## config.mk

```make
export PLATFORM = ihp-sg13g2
export DESIGN_NAME = bitcount_engine_flat
export DESIGN_NICKNAME = d
export VERILOG_FILES = /design/src/rtl/bitcount_engine_if.sv /design/src/rtl/bitcount_engine.sv /design/src/flat_wrapper.sv
export SDC_FILE = /design/constraint.sdc
export NUM_CORES = 1
export LEC_CHECK = 0
export ABC_CLOCK_PERIOD_IN_PS = 1900
export BUFFER_PORTS_ARGS = -buffer_cell sg13g2_buf_4
export CAP_MARGIN = 20
export CORE_MARGIN = 20
export CORE_UTILIZATION = 42
export CTS_CLUSTER_DIAMETER = 200
export DETAILED_ROUTE_END_ITERATION = 10
export GPL_TIMING_DRIVEN = 0
export HOLD_SLACK_MARGIN = 0.12
export SLEW_MARGIN = 20
export SYNTH_ARGS = -nofsm -noshare
export SYNTH_HDL_FRONTEND = slang
export SYNTH_SLANG_ARGS = --single-unit
```

## constraint.sdc

```tcl
create_clock -name clk -period 1.9 [get_ports clk]
set_input_delay 0.38 -clock clk [delete_from_list [all_inputs] [get_ports clk]]
set_output_delay 0.38 -clock clk [all_outputs]
set_load 0.1 [all_outputs]
```

## src/rtl/bitcount_engine_if.sv

```systemverilog
// Start/finish handshake bundle for bitcount_engine.
// Optional parity output is present only when BITCOUNT_ENGINE_PARITY_EN is defined.
interface bitcount_engine_if #(
    parameter int WIDTH = 32
);
    localparam int OUT_W = $clog2(WIDTH + 1);

    logic             start;
    logic [1:0]       mode;
    logic [WIDTH-1:0] in;
    logic             busy;
    logic             finish;
    logic [OUT_W-1:0] count;
    logic             ignored;
`ifdef BITCOUNT_ENGINE_PARITY_EN
    logic             parity;
`endif

    modport master (
        output start, mode, in,
        input  busy, finish, count, ignored
`ifdef BITCOUNT_ENGINE_PARITY_EN
        , input parity
`endif
    );

    modport slave (
        input  start, mode, in,
        output busy, finish, count, ignored
`ifdef BITCOUNT_ENGINE_PARITY_EN
        , output parity
`endif
    );
endinterface

```

## src/rtl/bitcount_engine.sv

```systemverilog
// Multi-mode bit counter: ones / zeros / leading zeros / trailing zeros,
// scanning CHUNK bits per cycle, LSB-first (mode 2 bit-reverses the operand).
// Optional feature macro: BITCOUNT_ENGINE_PARITY_EN adds a parity output.
module bitcount_engine #(
    parameter int WIDTH = 32,
    parameter int CHUNK = 4
) (
    input  logic                clk,
    input  logic                rst,
    bitcount_engine_if.slave    bus
);
    localparam int OUT_W = $clog2(WIDTH + 1);
    localparam int N     = WIDTH / CHUNK;
    localparam int KW    = (N > 1) ? $clog2(N) : 1;

    typedef enum logic {IDLE, RUN} state_t;

    state_t           state_reg, state_next;
    logic             start_q_reg;
    logic [WIDTH-1:0] shift_reg, shift_next;
    logic [1:0]       mode_reg, mode_next;
    logic [OUT_W-1:0] acc_reg, acc_next;
    logic [OUT_W-1:0] count_reg, count_next;
    logic [KW-1:0]    k_reg, k_next;
    logic             finish_reg, finish_next;
    logic             ignored_reg, ignored_next;
`ifdef BITCOUNT_ENGINE_PARITY_EN
    logic             par_acc_reg, par_acc_next;
    logic             parity_reg, parity_next;
`endif

    logic             start_edge;
    logic [WIDTH-1:0] in_rev;
    logic [CHUNK-1:0] chunk;
    logic [OUT_W-1:0] pop;
    logic [OUT_W-1:0] low_idx;
    logic [OUT_W-1:0] add;
    logic [OUT_W-1:0] acc_sum;
    logic             hit;
    logic             job_done;

    assign start_edge = bus.start && !start_q_reg;

    // Leading-zero count becomes a trailing-zero count on the mirrored operand.
    generate
        for (genvar gi = 0; gi < WIDTH; gi++) begin : g_rev
            assign in_rev[gi] = bus.in[WIDTH-1-gi];
        end
    endgenerate

    // Analyse the current chunk and work out this cycle's accumulator increment.
    always_comb begin
        chunk   = shift_reg[CHUNK-1:0];
        pop     = '0;
        low_idx = '0;
        for (int i = CHUNK - 1; i >= 0; i--) begin
            pop = pop + OUT_W'(chunk[i]);
            if (chunk[i]) begin
                low_idx = OUT_W'(i);
            end
        end
        hit = |chunk;
        case (mode_reg)
            2'd0:    add = pop;
            2'd1:    add = OUT_W'(CHUNK) - pop;
            default: add = hit ? low_idx : OUT_W'(CHUNK);
        endcase
        acc_sum  = acc_reg + add;
        // Zero-count modes stop at the first set bit; popcounts scan everything.
        job_done = (k_reg == KW'(N - 1)) || (mode_reg[1] && hit);
    end

    // State and datapath registers.
    always_ff @(posedge clk) begin
        if (rst) begin
            state_reg   <= IDLE;
            start_q_reg <= 1'b0;
            shift_reg   <= '0;
            mode_reg    <= '0;
            acc_reg     <= '0;
            count_reg   <= '0;
            k_reg       <= '0;
            finish_reg  <= 1'b0;
            ignored_reg <= 1'b0;
`ifdef BITCOUNT_ENGINE_PARITY_EN
            par_acc_reg <= 1'b0;
            parity_reg  <= 1'b0;
`endif
        end else begin
            state_reg   <= state_next;
            start_q_reg <= bus.start;
            shift_reg   <= shift_next;
            mode_reg    <= mode_next;
            acc_reg     <= acc_next;
            count_reg   <= count_next;
            k_reg       <= k_next;
            finish_reg  <= finish_next;
            ignored_reg <= ignored_next;
`ifdef BITCOUNT_ENGINE_PARITY_EN
            par_acc_reg <= par_acc_next;
            parity_reg  <= parity_next;
`endif
        end
    end

    // Next-state logic: accept in IDLE, one chunk per cycle in RUN.
    always_comb begin
        state_next   = state_reg;
        shift_next   = shift_reg;
        mode_next    = mode_reg;
        acc_next     = acc_reg;
        count_next   = count_reg;
        k_next       = k_reg;
        finish_next  = finish_reg;
        ignored_next = 1'b0;
`ifdef BITCOUNT_ENGINE_PARITY_EN
        par_acc_next = par_acc_reg;
        parity_next  = parity_reg;
`endif
        case (state_reg)
            IDLE: begin
                if (start_edge) begin
                    shift_next  = (bus.mode == 2'd2) ? in_rev : bus.in;
                    mode_next   = bus.mode;
                    acc_next    = '0;
                    k_next      = '0;
                    finish_next = 1'b0;
                    state_next  = RUN;
`ifdef BITCOUNT_ENGINE_PARITY_EN
                    par_acc_next = 1'b0;
`endif
                end
            end
            RUN: begin
                // The completion cycle still counts as busy for a new edge.
                ignored_next = start_edge;
                if (job_done) begin
                    count_next  = acc_sum;
                    finish_next = 1'b1;
                    state_next  = IDLE;
`ifdef BITCOUNT_ENGINE_PARITY_EN
                    parity_next = mode_reg[1] ? 1'b0 : (par_acc_reg ^ (^chunk));
`endif
                end else begin
                    acc_next   = acc_sum;
                    shift_next = shift_reg >> CHUNK;
                    k_next     = k_reg + KW'(1);
`ifdef BITCOUNT_ENGINE_PARITY_EN
                    par_acc_next = par_acc_reg ^ (^chunk);
`endif
                end
            end
            default: state_next = IDLE;
        endcase
    end

    // Outputs come straight from registered state.
    always_comb begin
        bus.busy    = (state_reg == RUN);
        bus.finish  = finish_reg;
        bus.count   = count_reg;
        bus.ignored = ignored_reg;
`ifdef BITCOUNT_ENGINE_PARITY_EN
        bus.parity  = parity_reg;
`endif
    end
endmodule

```

## src/flat_wrapper.sv

```systemverilog
// flat-port wrapper written by rule: the top's interface ports become plain ports
module bitcount_engine_flat 
#(
    parameter int WIDTH = 32,
    parameter int CHUNK = 4
)
  (clk, rst, bus_start, bus_mode, bus_in, bus_busy, bus_finish, bus_count, bus_ignored);
  bitcount_engine_if #(.WIDTH(WIDTH)) bus_i ();
  input  logic clk;
  input  logic rst;
  input wire logic [$bits(bus_i.start)-1:0] bus_start;
  input wire logic [$bits(bus_i.mode)-1:0] bus_mode;
  input wire logic [$bits(bus_i.in)-1:0] bus_in;
  output wire logic [$bits(bus_i.busy)-1:0] bus_busy;
  output wire logic [$bits(bus_i.finish)-1:0] bus_finish;
  output wire logic [$bits(bus_i.count)-1:0] bus_count;
  output wire logic [$bits(bus_i.ignored)-1:0] bus_ignored;
  assign bus_i.start = bus_start;
  assign bus_i.mode = bus_mode;
  assign bus_i.in = bus_in;
  assign bus_busy = bus_i.busy;
  assign bus_finish = bus_i.finish;
  assign bus_count = bus_i.count;
  assign bus_ignored = bus_i.ignored;
  bitcount_engine #(.WIDTH(WIDTH), .CHUNK(CHUNK)) u_core (.clk(clk), .rst(rst), .bus(bus_i));
endmodule
```

* After elaboration in Yosys (flattened, before gate mapping)
Cells that the tools add are included.
** Operators by class
- Reduce and logical (&&, ||, !) cells :: 11
- Shift operators :: 0
- Multiply operators :: 0
- Equal/unequal tests :: 6
- Bitwise gates (word level) :: 1
- Div/mod/pow operators :: 0
- Add/sub/neg operators :: 6
- $lt $le $gt $ge :: 0
- Multiplexer cells :: 22
** Operators by type and width (count)
- 2-to-1 mux 32 bit :: 3
- one-hot mux 32 bit (2 select lines) :: 1
- 2-to-1 mux 6 bit :: 6
- one-hot mux 6 bit (2 select lines) :: 2
- adder 6 x 1 -> 6 bit :: 2
- AND reduction 2 bit :: 4
- adder 6 bit :: 1
- 2-to-1 mux 3 bit :: 2
- one-hot mux 3 bit (2 select lines) :: 1
- subtractor 3 x 6 -> 6 bit (first input constant) :: 1
- 2-to-1 mux 1 bit :: 4
- != test 2 bit (second input constant) :: 2
- one-hot mux 1 bit (2 select lines) :: 2
- OR reduction 4 bit :: 1
- adder 3 x 1 -> 3 bit (second input constant) :: 1
- equality test 3 bit (second input constant) :: 1
- adder 1 x 1 -> 2 bit :: 1
- equality test 2 x 1 -> 1 bit (second input constant) :: 1
- equality test 2 bit (second input constant) :: 1
- logical AND 1 bit :: 2
- zero test 2 bit :: 1
- 2-to-1 mux 2 bit :: 1
- != test 2 x 1 -> 1 bit (second input constant) :: 1
- OR reduction 2 bit :: 1
- other kinds (3) :: 3
** Storage, ports and cells
- Output and inout bits :: 9
- Memories :: 0
- Bits in latches :: 0
- Memory bits (writable) :: 0
- Bits of input ports :: 37
- Bits in registers :: 53
- Word-level logic and storage cells :: 55
- Bits in read-only memories :: 0

* Depth between registers and ports, before layout
Gate-level depths: netlist (run 1).
- Word-level depth :: 9
- Gate-level depth with buffers :: 11
- Depth with buffers taken out :: 7

* Worst setup path after synthesis (run 1)
Ideal clock, no wire load.
- Path kind :: flip-flop to flip-flop
- From :: register u_core.shift_reg[2]
- To :: register u_core.acc_reg[4]
- Setup slack :: 0.388 ns
- Library setup time :: 0.122 ns
- Buffers on the path :: 1
- Data arrival time :: 1.390 ns
- Cell stages (with the launch flop) :: 9
- Path through :: dfrbpq_1 -> buf_16 -> a21oi_2 -> a221oi_1 -> nand4_1 -> a221oi_1 -> o21ai_1 -> nor2_1 -> mux2_1
** Between the ends
- Word-level cells in the longest chain between the ends :: 8
** Ends and longest elaborated chain
- from (decl) :: line bitcount_engine.sv:20 : logic [WIDTH-1:0] shift_reg, shift_next;
- from (signal assigned) :: line bitcount_engine.sv:92 : shift_reg <= shift_next;
- adder 1 x 1 -> 2 bit or 2-to-1 mux 6 bit (tied branches) :: line bitcount_engine.sv:57, bitcount_engine.sv:58
- adder 6 x 1 -> 6 bit or 2-to-1 mux 6 bit (tied branches) (2 in series) :: line bitcount_engine.sv:57, bitcount_engine.sv:58
- subtractor 3 x 6 -> 6 bit or 2-to-1 mux 6 bit (tied branches) :: line bitcount_engine.sv:65, bitcount_engine.sv:66
- one-hot mux 6 bit (2 select lines) :: line bitcount_engine.sv:63 : case (mode_reg)
- adder 6 bit :: line bitcount_engine.sv:68 : acc_sum = acc_reg + add;
- 2-to-1 mux 6 bit :: line bitcount_engine.sv:137 : if (job_done) begin
- one-hot mux 6 bit (2 select lines) :: line bitcount_engine.sv:120 : case (state_reg)
- to (signal assigned) :: line bitcount_engine.sv:94 : acc_reg <= acc_next;
- to (decl) :: line bitcount_engine.sv:22 : logic [OUT_W-1:0] acc_reg, acc_next;
Several ways; a longest one is shown, not always the timed one. The select of a mux whose other input is x is not followed.
A chain may end at the register's enable or synchronous reset.

* Final worst setup path (run 1)
- From :: register u_core.shift_reg[3]
- To :: register u_core.shift_reg[7]
** Between the ends
- Word-level cells in the longest chain between the ends :: 5
** Ends and longest elaborated chain
- OR reduction 4 bit :: line bitcount_engine.sv:62 : hit = |chunk;
- logical AND 1 bit :: line bitcount_engine.sv:70 : job_done = (k_reg == KW'(N - 1)) || (mode_reg[1] && hit);
- logical OR 1 bit :: line bitcount_engine.sv:70
- != test 2 bit (no line)
- AND reduction 2 bit (no line)
Every way passes these cells.

==> impl_metrics.toml, run 1 <==
[run_status]
status = "completed"

[cts]
cts_buffer_depth = 2
cts-root-buf = "buf_4"
cts_sinks = 53
insertion_delay_ns = 0.24
htreeDepth = 3
clk_pin_slew_ns = 0.05
cts_tree = "built"
holdBufCountCts = 0
cts_made_buffers = 9

[global_routing]
grt_pass1_vias = 3299
grt_overflow = 0
gr-usage-all-layers_pct = 7.48
grt_max_degree = 9
antenna_found_initial = 0
grt_pass1_wl_um = 21800

[sta]
finalHoldViolCount = 0
fanout_violations = 0
timing.fmax_ghz = 0.554
tightestPinTransition_ns = 0.567
hold_slack_ns = 0.270
clock-skew-final_ns = 0.00668
slew-limit-headroom_pct = 77.4
final_max_slew_viol_count = 0
rsz0062_at_grt = "false"
fin_crit_sh_pct = 95.0
setup_viol = 0
min_period_ns = 1.81

[power_and_ir_drop]
p_total_uw = 2510
power.density_mw_per_mm2 = 336
ir_drop_v = 0.00454
p_leak_uw = 0.405

[worst_hold_path]
worstHoldStart = "u_core.start_q_reg"
hold_class = "flop to flop"

[critical_path]
cp.arrival_ns = 1.92
slowest_delay_ns = 0.26
critPathBufInv = 8
cp_cell_sequence = "buf_16, buf_4, or4_2, a22oi_1, and2_1, buf_4, buf_8, nor2_1, buf_2, buf_4, buf_2, buf_8, nor2_1, a21oi_1, nor2_1"
crit_type = "flop to flop"
critPathTopFamily = "buffers and inverters"
startpoint_type = "flop"
cpMaxStageDelayCell = "or4_2"
required_ns = 2.02
crit_path_max_fanout = 8
end_kind = "flop"
startpoint = "u_core.shift_reg[3]"
reg2reg_from = "u_core.shift_reg[3]"

[synthesis]
synthCells = 429
ys_ff_latch = 53
synth_ff_type = "dfrbpq_1"
yosys.area.top_type = "dfrbpq_1"
synth_area_leaders = "dfrbpq_1 (44%), a21oi_1 (15%), nor2_1 (9.7%)"
synth.most_common_cell = "a21oi_1"
synth_warnings = 1
yosysUniqueCellTypes = 32
syn-cell-area_mm2 = 0.00592
avgSynthCellArea_um2 = 13.8
ys_seq_area_share_pct = 43.9
synth_top_area_share_pct = 43.9
synth_common_cells = "a21oi_1 (99), nor2_1 (79), nand2_1 (67), dfrbpq_1 (53), buf_1 (22)"

[placement]
portBuffers = 44
hpwl_um = 10800
gp_congestion = 0.526

[drt]
num_vias = 3287
viasPerCell = 5.72
dr.pass1.iters = 4
ant_nets = 0
wl_um = 13800
wl_per_cell_um = 24.0
drc = 0
drt_iter0_drc = 137

[layout]
fillerInstances = 767
multiInputGateArea_mm2 = 0.00293
area_growth_syn_to_layout_pct = 26.2
post-route-util_pct = 55.8
drive_gt1_share_pct = 14.8
nets = 611
largest_reg_flops = 32
seq_area_mm2 = 0.00260
n_antenna_cell = 0

[floorplanning]
tap_cells = 0
io_pins = 46
die_x_um = 159
initial_utilization_pct = 44.2
die_h_um = 159
core_mm2 = 0.0134
num_rows = 30
die-area_mm2 = 0.0252

[flow_run]
cap_violations = 0
==> what timing repair did <==
item	CTS	global route
endpoints found under the setup margin	43	39
pin swaps	2	4
resized for setup	14	14
setup buffers	3	3
==> logic make-up (layout without fill, tap and decap cells) <==
| kind of cell | after synthesis | in the layout | share of synthesized area (%) |
|---|---|---|---|
| AOI/OAI and AO/OA | 119 | 119 | 18.9 |
| xor gates and xnor gates | 5 | 5 | 1.23 |
| muxes | 3 | 3 | 0.920 |
| and+or+nand+nor | 206 | 206 | 28.1 |
| other | 1 | 53 | 0.123 |
| buffers and inverters | 42 | 136 | 6.90 |
| DFF | 53 | 53 | 43.9 |
==> area by class of cell <==
cell class                 instances  area share [%]
timing repair buffer              82            13.4
clock buffer                       9            1.75
multi-input combinational        333            39.2
inverter                          10           0.729
tie                               53            5.15
buffer                            32            4.74
clock inverter                     3           0.219
sequential                        53            34.8
==> where the power goes <==
group	total (µW)	internal [µW]	switching [µW]
logic	461	196	265
registers	1620	1590	29.0
clock network	431	180	251
==> routing by layer <==
metal / routed length [µm] / vias up / global-route usage [%]
Metal1: - / 1734 / -
Metal2: 7190 / 1453 / 18.7
Metal3: 6030 / 96 / 11.9
Metal4: 535 / 4 / 0.0893
Metal5: 41 / - / 0
==> stage by stage <==
| step | instance area, µm² | worst slack (ns) | setup TNS, ns | instances |
|---|---|---|---|---|
| 5_1_grt | 7470 | 0.00537 | 0 | 575 |
| 3_5_place_dp | 7170 | -0.364 | -11.06 | 557 |
| 3_3_place_gp | 6930 | 0.126 | 0 | 525 |
| 4_1_cts | 7380 | -0.00971 | -0.00971 | 572 |
| 2_1_floorplan | 6290 | 0.388 | 0 | 481 |
| 6_report | 7470 | 0.0947 | 0 | 575 |
==> worst paths after layout <==
path	slack, ns	cells past startpoint	to
hold reg to reg	0.27	1	u_core.bus.ignored
setup reg to reg	0.09	15	u_core.shift_reg[7]
hold / removal	0.27	1	u_core.bus.ignored
setup / recovery	0.09	15	u_core.shift_reg[7]
==> cells in the final DEF, fill, tap and decap left out, types with 2 or more instances in the layout <==
cell and count:
buf_4 63, nor4_1 4, and2_1 10, buf_2 7, nand4_1 6, a221oi_1 4, nand3_1 10, buf_16 2
a21oi_2 2, nor3_1 9, buf_1 48, a21oi_1 99, or4_1 3, or2_1 2, buf_8 3, nand2_1 67
xnor2_1 4, tiehi 53, nand2b_1 8, nor2_1 75, nor2b_1 2, a22oi_1 3, nor2_2 4, mux2_1 3
inv_1 13, dfrbpq_1 52, o21ai_1 11
Note: power is estimated with default switching activity, not from simulation.
==> run 2, diff against run 1 <==
CORE_ASPECT_RATIO = 0.7   (was default)
CTS_CLUSTER_SIZE = 4   (was default)
==> impl_metrics.toml, run 2 (synthesis results as in run 1) <==
[floorplanning]
tap_cells = 0
die_h_um = 139
initial_utilization_pct = 44.2
core_mm2 = 0.0134
num_rows = 25
die-area_mm2 = 0.0253
die_x_um = 182
io_pins = 46

[placement]
portBuffers = 44
hpwl_um = 11300
gp_congestion = 0.510
pre_cts_ws_ns = -0.349

[cts]
insertion_delay_ns = 0.18
cts-root-buf = "buf_8"
cts_buffer_depth = 2
cts_made_buffers = 9
htreeDepth = 3
cts_tree = "built"
clk_pin_slew_ns = 0.03
holdBufCountCts = 0
cts_sinks = 53

[layout]
drive_gt1_share_pct = 14.6
nets = 618
largest_reg_flops = 32
final_common_cell = "a21oi_1"
final_cell_mix = "a21oi_1 (99), nor2_1 (78), nand2_1 (66)"
n_antenna_cell = 0
area_growth_syn_to_layout_pct = 28.2

[drt]
drt_iter0_drc = 192
wl_per_cell_um = 24.6
drc = 0
dr.pass1.iters = 4
num_vias = 3425
viasPerCell = 5.88
wl_um = 14300
ant_nets = 0

[sta]
fin_crit_sh_pct = 95.5
final_max_slew_viol_count = 0
rsz0062_at_grt = "false"
timing.fmax_ghz = 0.551
slew-limit-headroom_pct = 79.4
min_period_ns = 1.81
clock-skew-final_ns = 0.00482
fanout_violations = 0
finalWorstSetupSlack_ns = 0.0858
setup_viol = 0
finalHoldViolCount = 0
tightestPinTransition_ns = 0.516

[run_status]
status = "completed"

[power_and_ir_drop]
ir_drop_v = 0.00739
power.density_mw_per_mm2 = 361
p_leak_uw = 0.401
p_total_uw = 2740

[critical_path]
required_ns = 1.95
end_kind = "flop"
reg2reg_depth = 15
crit_top_cell = "buf_4"
crit_path_max_fanout = 8
startpoint_type = "flop"
slowest_delay_ns = 0.27
cp_cell_sequence = "buf_16, buf_4, or4_2, a22oi_1, and2_1, buf_4, buf_8, nor2_1, buf_2, buf_4, buf_2, buf_4, nor2_1, a21oi_1, nor2_1"
cpMaxStageDelayCell = "or4_2"
cp.arrival_ns = 1.87
crit_type = "flop to flop"
reg2reg_from = "u_core.shift_reg[3]"
startpoint = "u_core.shift_reg[3]"

[worst_hold_path]
hold_class = "flop to flop"
worstHoldStart = "u_core.start_q_reg"
hold_depth = 1

[global_routing]
grtUsagemetal4_pct = 0.214
metal2_usage_pct = 18.5
grt_overflow = 0
grt_max_degree = 9
gr-usage-all-layers_pct = 7.86
antenna_found_initial = 0
metal3_usage_pct = 13.4
grt.busiest_layer = "Metal2"
grt_pass1_wl_um = 23000
grt_pass1_vias = 3540

[flow_run]
cap_violations = 0
[run 2: where the power goes]
group	switching [µW]	internal, µW	total (µW)
Combinational	274	196	471
Sequential	29.1	1600	1620
Clock	292	354	646
Total	595	2150	2740
[run 2: critical path, delay by kind of cell, from the launching register on]
kind | cells | cell delay [ns]
AOI/OAI and AO/OA | 2 | 0.18
buffers and inverters | 8 | 0.74
DFF | 1 | 0.19
and+or+nand+nor | 5 | 0.58
[run 2: final cells by class]
class	count	area [µm²]
fillers	774	5800
clock buffers	9	212
inverters	10	54.4
repair buffers	89	1040
tie cells	53	385
clock inverters	3	16.3
multi-input cells	333	2920
plain buffers	32	354
flip-flops and latches	53	2600
[run 2: repair_timing]
item / 4_1_cts / 5_1_grt
setup buffers: 12 / 4
cloned: 0 / 0
setup endpoints to repair: 44 / 46
pin swaps: 2 / 3
resized for setup: 12 / 13
[run 2: metrics by stage]
stage / area (µm²) / hold WS, ns / utilization [%] / cells / TNS [ns]
3_5_place_dp: 7170 / 0.247 / 53.5 / 557 / -10.86
2_1_floorplan: 6290 / 0.237 / - / 481 / 0
4_1_cts: 7520 / 0.264 / 56.2 / 581 / 0
5_1_grt: 7580 / 0.272 / 56.7 / 582 / 0
6_report: 7580 / 0.261 / 56.7 / 582 / 0
3_3_place_gp: 6930 / 0.251 / 51.8 / 525 / 0
[run 2: routing by layer]
metal   part of all wire (%)  routed length, µm
Metal3                    48               6860
Metal2                    49               7000
Metal4                   3.2                462
Metal5                 0.049                  7
[run 2: final timing paths]
check,to,slack [ns]
min,u_core.bus.ignored,0.26
max reg2reg,u_core.shift_reg[26],0.09
min reg2reg,u_core.bus.ignored,0.26
max,u_core.shift_reg[26],0.09
==> run 3, diff against run 2 <==
CORE_ASPECT_RATIO = 0.8   (was 0.7)
==> impl_metrics.toml, run 3 (synthesis results as in run 1) <==
[critical_path]
crit_path_max_fanout = 8
cp.arrival_ns = 1.95
required_ns = 2.02
reg2reg_slack_ns = 0.07
crit_type = "flop to flop"
end_kind = "flop"
startpoint_type = "flop"

[power_and_ir_drop]
power.density_mw_per_mm2 = 338
p_seq_share_pct = 63.9
p_comb_share_pct = 18.5
clock_power_share_pct = 17.5
p_leak_uw = 0.413
intPower_uw = 1970
p_switching_uw = 561
switching_share_pct = 22.2
ir_drop_v = 0.00532

[floorplanning]
num_rows = 27
die_h_um = 146
core_mm2 = 0.0135
initial_utilization_pct = 43.8
tap_cells = 0
die_x_um = 173
io_pins = 46
die-area_mm2 = 0.0252

[global_routing]
metal2_usage_pct = 16.8
grtUsagemetal4_pct = 0
grt.busiest_layer = "Metal2"
antenna_found_initial = 0
grt_pass1_wl_um = 21500
metal3_usage_pct = 13.1
grt_pass1_vias = 3357
grt_overflow = 0
grt_max_degree = 9
gr-usage-all-layers_pct = 7.42

[drt]
wl_um = 13500
dr.pass1.iters = 4
num_vias = 3300
viasPerCell = 5.74
drc = 0
ant_nets = 0
drt_iter0_drc = 185
wl_per_cell_um = 23.4

[cts]
cts_made_buffers = 9
htreeDepth = 3
cts-root-buf = "buf_4"
cts_tree = "built"
clk_pin_slew_ns = 0.05
cts_sinks = 53
cts_buffer_depth = 2
insertion_delay_ns = 0.24

[layout]
instances_no_fill = 575
largest_reg_flops = 32
drive_gt1_share_pct = 15.3
final_common_cell = "a21oi_1"
nets = 611
final_cell_mix = "a21oi_1 (99), nor2_1 (74), nand2_1 (67)"
n_antenna_cell = 0
fin_area_mm2 = 0.00748
area_growth_syn_to_layout_pct = 26.5

[sta]
fin_crit_sh_pct = 96.3
hold_slack_ns = 0.267
finalHoldViolCount = 0
fanout_violations = 0
min_period_ns = 1.83
clock-skew-final_ns = 0.00732
tightestPinTransition_ns = 0.529
timing.fmax_ghz = 0.547
slew-limit-headroom_pct = 78.9
finalSetupTns_ns = 0
final_max_slew_viol_count = 0
setup_viol = 0

[placement]
portBuffers = 44
placed_cells = 557
hpwl_um = 10800
gp_congestion = 0.506
placed_area_mm2 = 0.00717

[flow_run]
cap_violations = 0

[run_status]
status = "completed"

[worst_hold_path]
hold_class = "flop to flop"
==> run 3: final timing paths <==
| path | depth (start not counted) | end | from |
|---|---|---|---|
| worst max register to register | 14 | u_core.shift_reg[13] | u_core.shift_reg[3] |
| worst max-delay path | 14 | u_core.shift_reg[13] | u_core.shift_reg[3] |
| worst min-delay path | 1 | u_core.bus.ignored | u_core.start_q_reg |
| worst min register to register | 1 | u_core.bus.ignored | u_core.start_q_reg |
==> run 3: layout make-up <==
| type | count | area [µm²] |
|---|---|---|
| plain buffers | 32 | 368 |
| clock buffers | 9 | 131 |
| clock inverters | 3 | 16.3 |
| fillers | 779 | 6040 |
| inverters | 10 | 54.4 |
| multi-input cells | 333 | 2940 |
| flip-flops and latches | 53 | 2600 |
| tie cells | 53 | 385 |
| repair buffers | 82 | 994 |
==> run 3: through the flow <==
| stage | utilization (%) | setup slack, ns | power (µW) |
|---|---|---|---|
| global placement | 51.3 | 0.139 | 2030 |
| finish | 55.4 | 0.0706 | 2530 |
| detailed placement | 53.0 | -0.325 | 2060 |
| global route | 55.4 | -0.00476 | 2630 |
| CTS | 54.6 | 0.0150 | 2510 |
| floorplan | - | 0.388 | 1900 |
==> run 3: what timing repair did <==
item	in CTS	in global routing
endpoints found under the hold margin	0	0
hold buffers	0	0
pin swaps	3	3
gates resized for setup	15	15
setup endpoints to repair	42	39
setup buffers	3	3
==> run 3: per-layer routing <==
layer	routed length (µm)	share of wire [%]	vias up
Metal5	1	0.0074	-
Metal1	-	-	1733
Metal3	6610	49	73
Metal2	6540	49	1492
Metal4	316	2.3	2
==> run 3: worst max-delay path: stages, from the launching register on <==
cell and delay [ns]:
dfrbpq_2 0.20, buf_16 0.08, buf_4 0.09, or4_2 0.27, a22oi_1 0.14, and2_1 0.13
buf_4 0.10, buf_8 0.08, nor2_1 0.03, buf_2 0.11, buf_4 0.10, buf_1 0.11
buf_2 0.14, a21oi_1 0.10, nor2_1 0.04
==> run 3: power by group through the flow <==
stage               clock network (µW)  registers [µW]  logic [µW]
detailed placement                   0            1640         424
global placement                     0            1640         389
CTS                                454            1620         437
global route                       494            1620         516
finish                             444            1620         468
floorplan                            0            1640         260
